==> config.mk <==
export PLATFORM = ihp-sg13g2
export DESIGN_NAME = icache_responder
export DESIGN_NICKNAME = d
export VERILOG_FILES = /design/src/rtl/icache_responder.sv
export SDC_FILE = /design/constraint.sdc
export NUM_CORES = 2
export LEC_CHECK = 0
export ABC_AREA = 1
export BUFFER_PORTS_ARGS = -buffer_cell sg13g2_buf_2
export CORE_ASPECT_RATIO = 0.9
export CORE_MARGIN = 20
export CORE_UTILIZATION = 57
export CTS_BUF_LIST = sg13g2_buf_8
export DETAILED_ROUTE_END_ITERATION = 10
export HOLD_SLACK_MARGIN = 0.12
export PLACE_DENSITY = 0.82
export REMOVE_ABC_BUFFERS = 1
export SYNTH_ARGS = -nofsm -noshare
export SYNTH_HDL_FRONTEND = slang
export SYNTH_SLANG_ARGS = --single-unit
==> constraint.sdc <==
create_clock -name clk -period 1.7 [get_ports clk]
set_input_delay 0.085 -clock clk [delete_from_list [all_inputs] [get_ports clk]]
set_output_delay 0.085 -clock clk [all_outputs]
set_load 0.005 [all_outputs]
==> src/rtl/icache_responder.sv <==
// rtl/icache_responder.sv - direct-mapped read-only instruction cache serving the IF stage
// Hits answer combinationally; misses stall the fetch and refill the whole line from word 0.
module icache_responder #(
  parameter int          LINES          = 16,
  parameter int          WORDS_PER_LINE = 4,
  parameter logic [31:0] NOP_INSTR      = 32'h00000013
) (
  input  logic        clk,
  input  logic        reset,
  input  logic [31:0] imem_addr,
  input  logic        imem_read,
  output logic [31:0] imem_data,
  output logic        imem_ready,
  input  logic        invalidate,
  output logic        mem_req,
  output logic [31:0] mem_addr,
  input  logic        mem_valid,
  input  logic [31:0] mem_rdata
);

  localparam int OFF_W = $clog2(WORDS_PER_LINE);
  localparam int IDX_W = $clog2(LINES);
  localparam int TAG_W = 30 - OFF_W - IDX_W;

  typedef enum logic {IDLE, REFILL} state_t;

  state_t             state, state_next;
  logic [OFF_W-1:0]   cnt;
  logic               drop;
  logic [TAG_W-1:0]   line_tag;
  logic [IDX_W-1:0]   line_idx;
  logic [LINES-1:0]   valid;
  logic [TAG_W-1:0]   tag_mem  [LINES];
  logic [31:0]        data_mem [LINES*WORDS_PER_LINE];

  logic [OFF_W-1:0]   a_off;
  logic [IDX_W-1:0]   a_idx;
  logic [TAG_W-1:0]   a_tag;
  logic               hit;
  logic               xfer;
  logic               last;
  logic               unused_addr_bits;

  assign a_off = imem_addr[2 +: OFF_W];
  assign a_idx = imem_addr[2+OFF_W +: IDX_W];
  assign a_tag = imem_addr[31 -: TAG_W];
  assign unused_addr_bits = ^imem_addr[1:0];

  assign hit  = valid[a_idx] && (tag_mem[a_idx] == a_tag);
  assign xfer = (state == REFILL) && mem_valid;
  assign last = xfer && (cnt == '1);

  always_ff @(posedge clk) begin
    if (reset) begin
      state    <= IDLE;
      cnt      <= '0;
      drop     <= 1'b0;
      valid    <= '0;
      line_tag <= '0;
      line_idx <= '0;
    end else begin
      state <= state_next;
      if (state == IDLE) begin
        // The lookup this cycle already used the old valid bits.
        if (invalidate)
          valid <= '0;
        if (imem_read && !hit) begin
          line_tag <= a_tag;
          line_idx <= a_idx;
          cnt      <= '0;
        end
      end else begin
        if (invalidate) begin
          valid <= '0;
          drop  <= 1'b1;
        end
        if (xfer)
          cnt <= cnt + 1'b1;
        if (last) begin
          // A fence.i arriving on the final beat must also keep the line invalid.
          if (!drop && !invalidate)
            valid[line_idx] <= 1'b1;
          drop <= 1'b0;
        end
      end
    end
  end

  always_ff @(posedge clk) begin
    if (xfer)
      data_mem[{line_idx, cnt}] <= mem_rdata;
    if (last)
      tag_mem[line_idx] <= line_tag;
  end

  always_comb begin
    state_next = state;
    imem_ready = 1'b1;
    imem_data  = NOP_INSTR;
    mem_req    = 1'b0;
    mem_addr   = '0;
    case (state)
      IDLE: begin
        if (imem_read) begin
          if (hit) begin
            imem_data = data_mem[{a_idx, a_off}];
          end else begin
            imem_ready = 1'b0;
            state_next = REFILL;
          end
        end
      end
      REFILL: begin
        imem_ready = 1'b0;
        mem_req    = 1'b1;
        mem_addr   = {line_tag, line_idx, cnt, 2'b00};
        if (last)
          state_next = IDLE;
      end
      default: state_next = IDLE;
    endcase
  end

endmodule

* Yosys cells after proc, flatten, opt, wreduce, memory -nomap -nowiden
Memories as Yosys holds them, arrays and structs flattened.
Index checks and enable logic that the tools add are counted.
** Word-level totals
- Register bits after elaboration :: 48
- Memory bits (writable) :: 2432
- Input port bits :: 69
- Output and inout port bits :: 66
- Memories kept :: 2
** Memory list
- data_mem :: depth 64, width 32, read ports 1, clocked after memory_dff 0, wr ports 1, RTL line 34 : logic [31:0] data_mem [LINES*WORDS_PER_LINE];
- tag_mem :: depth 16, width 24, read ports 1, clocked after memory_dff 0, wr ports 1, RTL line 33 : logic [TAG_W-1:0] tag_mem [LINES];
** Operators by class
- Add/sub/neg operators :: 1
- Magnitude comparators :: 3
- Equality and inequality tests :: 3
- Multiplexer cells :: 31
- Bitwise operators :: 2
- Reductions and logical operators :: 14
** Operators with widths (count)
- 32-bit two-way mux :: 4
- 16-bit two-way mux :: 6
- 24-bit equality test :: 1
- 16-bit OR :: 1
- 1-bit two-way mux :: 14
- 4-bit by 5-bit < comparator with 1-bit output (second input constant) :: 2
- 1-bit logical AND :: 6
- 2-bit two-way mux :: 3
- 2-bit AND reduction :: 3
- 1-bit binary-select mux with 4-bit select :: 1
- 1-bit demux with 4-bit select :: 1
- 4-bit by 1-bit greater-or-equal comparator with 1-bit output (second input constant) :: 1
- 1-bit one-hot mux with 2 select lines :: 2
- 2-bit nonzero test :: 2
- 1-bit zero test :: 3
- 2-bit by 1-bit adder with 2-bit output (second input constant) :: 1
- 2-bit equality test (second input constant) :: 1
- 2-bit by 1-bit inequality test with 1-bit output (second input constant) :: 1
- 1-bit inverter :: 1

* Longest topological paths before layout
- Word-level depth :: 8
- Depth in mapped cells :: 24
- Mapped depth without buffers :: 19

* Worst setup path after synthesis
Ideal clock, no wire load.
- Path type :: input -> register
- Start point :: in imem_addr[6]
- End point :: reg line_idx[1]
- Arrival :: 1.462 ns
- Path slack :: 0.108 ns
- Stages :: 22
- Buffers on the path :: 7
- Path through :: buf_16 > inv_8 > buf_16 > buf_16 > buf_8 > nor3_1 > nand3b_1 > nand2_1 > nand2_2 > nand3_1 > nand2_1 > nand2_1 > nor2_1 > nor2b_1 > nand2_2 > nand3_1 > buf_8 > inv_4 > buf_16 > buf_16 > nor2_2 > nor3_2
** On the way
- Cells in the longest elaborated chain, start to end :: 6
** RTL lines
- from (decl) :: RTL line 10 : input logic [31:0] imem_addr,
- memory read 16 x 24 bit or 1-bit binary-select mux with 4-bit select (tied branches)
- 24-bit equality test or 1-bit two-way mux (tied branches) :: RTL line 49 : assign hit = valid[a_idx] && (tag_mem[a_idx] == a_tag);
- 1-bit logical AND (*) :: RTL line 49
- 1-bit zero test (*) :: RTL line 67 : if (imem_read && !hit) begin
- 1-bit logical AND (*) :: RTL line 67
- 2-bit AND reduction (no line) (*)
- to (signal assigned) :: RTL line 69 : line_idx <= a_idx;
- to (decl) :: RTL line 31 : logic [IDX_W-1:0] line_idx;
Mark *: on every way between the ends. The rest lies on a longest branch, timed or not. The select of a mux whose other input is x is not followed.
A chain may end at the register's enable or synchronous reset.

* Worst setup path after layout
- Start point :: mem tag_mem[10][15] (netlist name)
- End point :: out imem_data[3]
** On the way
- Cells in the longest elaborated chain, start to end :: 6
** RTL lines
- from (decl) :: RTL line 33
- memory read 16 x 24 bit
- 24-bit equality test :: RTL line 49
- 1-bit logical AND :: RTL line 49
- 32-bit two-way mux :: RTL line 105 : if (hit) begin
- 32-bit two-way mux :: RTL line 104 : if (imem_read) begin
- 32-bit two-way mux :: RTL line 102 : case (state)
- to (decl) :: RTL line 12 : output logic [31:0] imem_data,
Every way passes these cells.

==> summary.md <==
| Metric | Value |
|---|---|
| DRC violation count after routing | `0` |
| Crit. End Element | `output port` |
| Maximum clock insertion buffer count | `4` |
| Warning count from the yosys run | `1` |
| Worst Reg-to-Reg Cells | `24` |
| Total Nets Final | `roughly 18000` |
| Top-area cell type share of the netlist area | `55.83%` |
| Sinks on Clock Net | `between 2000 and 2500` |
| Hold Path Class | `in2reg` |
| Area added between synthesis and finish | `21.66%` |
| Final worst path period need | `2761 ps` |
| H-tree depth reported by CTS | `6` |
| Syn Inst Count | `13628` |
| Total Negative Setup Slacks | `-42580 ps` |
| Final Max Tran Viols | `0` |
| Setup slack of the worst register-to-register path | `-430 ps` |
| Final Cycle Share | `162.4%` |
| Sink of the worst hold path | `data_mem[29][2]` |
| First-pass GRT wire length | `806300 um` |
| Cell area after placement | `0.2530 sq mm` |
| Pre-CTS worst setup slack | `-1043 ps` |
| Sequential-to-total area share from yosys stat | `a little under three fifths` |
| Global-route total usage across every layer | `15.70%` |
| Worst Min Path Start | `mem_rdata[2]` |
| Count of non-filler cells in the finished layout | `around 18000` |
| Fmax | `362.2 MHz` |
| Post-detailed-route via-to-cell ratio | `6.133` |
| Power Total | `123.9 mW` |
| Number of placed instances with taps included | `17694` |
| Count of max-cap constraint violations | `0` |
| Detailed-route wire length per cell | `30.28 um` |
| Kind of start point of the critical path | `register` |
| Areal power density over the cells | `~470 mW/mm^2` |
| Count of port buffers added during placement | `130` |
| Top FF cell, synth | `sg13g2_dfrbpq_1` |
| Headroom to the max-slew limit | `between 80 and 90%` |
| Leak Pwr | `8780 nW` |
| Count of TritonRoute iterations in the first routing pass | `5` |
| Cell types with the highest counts after synthesis | `sg13g2_nand2_1 (3481), sg13g2_o21ai_1 (2971), sg13g2_dfrbpq_1 (2480), sg13g2_a21oi_1 (999), sg13g2_buf_2 (655)` |
| Worst setup skew after layout | `20.43 ps` |
| Initial antenna violation count | `10` |
| Largest net degree at the start of global routing | `17` |
| Pins over their fanout limit | `1` |
| Library cells used by synthesis | `37` |
| Peak supply drop | `21.96 mV` |
| RSZ-0062 raised after global routing | `true` |
| Critical Setup Path Class | `reg2out` |
| Share of layout cells above drive strength 1 | `10.16%` |
| Via Count | `111616` |
| Worst-Margin Slew | `467.8 ps` |
| Clock slew seen by the registers of the worst setup and hold paths | `30 ps` |
| Die boundary height | `626.2 um` |
| Routability congestion estimate from global placement | `0.5132` |
| Total wire length after detailed routing | `~550000 um` |
| Worst reg2reg path endpoint | `cnt[1]` |
| Worst path required time | `approximately 1600 ps` |
| Worst reg2reg path startpoint | `tag_mem[5][18]` |
| DRC violation total after the first TritonRoute iteration | `8870` |
| Core region area | `0.3789 sq mm` |
| Number of cell rows | `approximately 150` |
| Starting density of the core | `57.43%` |
| Arrival time of data at the critical path endpoint | `2680 ps` |
| Final setup violation count | `between 60 and 70` |
| Gr ovfl total | `0` |
| Vias in the first global route | `~110k` |
| Total Die Area | `0.4329 sq mm` |
| Post-route cell area | `about 0.26 sq mm` |
| Library cell with the largest summed area after synthesis | `sg13g2_dfrbpq_1` |
| Most area-consuming cells after synthesis | `sg13g2_dfrbpq_1 (56%), sg13g2_o21ai_1 (12%), sg13g2_nand2_1 (12%)` |
| Post-DRT Antenna Nets | `0` |
| Clk root buf | `sg13g2_buf_8` |
| Failing checks | `max-fanout violations, negative setup slack` |
| Cell with the most instances after synthesis | `sg13g2_nand2_1` |
| Status | `complete, but fails checks` |
| Well tap count | `0` |
| Clock buffers created by TritonCTS | `392` |
| Worst-case hold slack | `approximately 230 ps` |
| Maximum fanout along the worst path | `4` |
| Detailed Place HPWL | `422300 um` |
| Fill count | `17054` |
| Count of state elements after synthesis | `2480` |
| Slack of the critical path | `-1061 ps` |
| Final Hold Viols | `0` |
| Ports placed on the boundary | `135` |
| Hold Path Depth | `4` |
| Latest clock arrival within the worst-skew pair | `540 ps` |
| Final core area utilization | `69.87%` |
| Clock tree from TritonCTS | `built` |
| Synthesized area | `0.2176 sq mm` |
| Post-Syn Area per Cell | `15.97 sq um` |
| Width of the die | `slightly below 700 um` |
-- critical path, cell delays in order, from the launching register on --
cell and delay, ps:
sg13g2_dfrbpq_1 190, sg13g2_inv_2 30, sg13g2_o21ai_1 110, sg13g2_nand3_1 110, sg13g2_nand3_1 100, sg13g2_buf_1 100
sg13g2_nand2_2 50, sg13g2_a221oi_1 150, sg13g2_buf_2 150, sg13g2_nand4_1 140, sg13g2_nor2_2 100, sg13g2_nand3_1 310
sg13g2_buf_4 190, sg13g2_buf_16 90, sg13g2_a21oi_1 120, sg13g2_buf_8 120, sg13g2_buf_2 70
-- power by group --
group | internal, mW | switching, mW | total [mW]
Clock | 17.5 | 15.1 | 32.5
Combinational | 2.92 | 5.32 | 8.25
Sequential | 82.2 | 0.926 | 83.1
Total | 103 | 21.3 | 124
-- area by class of cell --
cell class	count	area, sq um	share of cell area [%]
multi-input combinational	9271	80020	30.23
tie	2482	18010	6.804
timing repair buffer	3097	33110	12.51
inverter	463	2560	0.9671
sequential	2480	121500	45.90
clock inverter	3	19.96	0.007539
antenna	1	5.443	0.002056
clock buffer	402	9482	3.582
-- how the worst max path moves through the flow --
| stage | start | to | depth (start not counted) |
|---|---|---|---|
| finish | tag_mem[10][15] | imem_data[3] | 16 |
| global route | tag_mem[10][15] | imem_data[9] | 16 |
| CTS | tag_mem[10][15] | imem_data[9] | 16 |
| detailed placement | imem_addr[6] | imem_data[9] | 21 |
| global placement | imem_addr[6] | imem_data[9] | 20 |
| floorplan | imem_addr[2] | imem_data[19] | 9 |
-- metal layers --
layer	global-route usage [%]	vias up	wire length (um)
Metal1	-	54421	-
Metal4	1.308	157	47750
Metal2	36.69	51455	253100
Metal3	25.83	5583	248300
Metal5	0.07462	-	1877
-- sequential cells by signal (all words and copies together), names as in the netlist --
register and count:
line_idx 4, drop 1, cnt 2, valid 16, tag_mem 384, state 1
data_mem 2048, line_tag 24
-- layout by cell type, fill, tap and decap left out, types with 35 or more instances in the layout --
cell type             netlist  routed
sg13g2_dfrbpq_1          2480    2466
sg13g2_buf_16              22      53
sg13g2_buf_2              655     621
sg13g2_nor2b_1             44      42
sg13g2_buf_8               59     663
sg13g2_dlygate4sd3_1        0      91
sg13g2_buf_1              586    1741
sg13g2_o21ai_1           2971    2971
sg13g2_nor2_1             185     149
sg13g2_nand3_1            624     624
sg13g2_nand3b_1            35      35
sg13g2_a21o_1              46      46
sg13g2_nand2b_1           316     316
sg13g2_inv_1              458     454
sg13g2_buf_4               90     330
sg13g2_a21oi_1            999     981
sg13g2_nor2_2              21      57
sg13g2_nor3_1             193     186
sg13g2_nand2_1           3481    3459
sg13g2_a221oi_1           254     254
sg13g2_tiehi                1    2480
sg13g2_nand2_2             13      35
-- kinds of logic after synthesis --
kind of cell	Yosys count	synth area share [%]
AO/OA/AOI/OAI	4305	18.71
flip-flops	2480	55.83
multiplexers	15	0.1251
AND/OR/NAND/NOR	4950	17.77
XOR/XNOR	1	0.006670
buffers and inverters	1875	7.556
other	2	0.006670
-- repair_timing --
item | in CTS | in global routing
endpoints found under the hold margin | 1063 | 0
hold buffers | 91 | 0
pin swaps | 10 | 14
setup buffers | 13 | 13
resized for setup | 65 | 87
endpoints found under the setup margin | 85 | 257
Note: power is estimated with default switching activity, not from simulation.
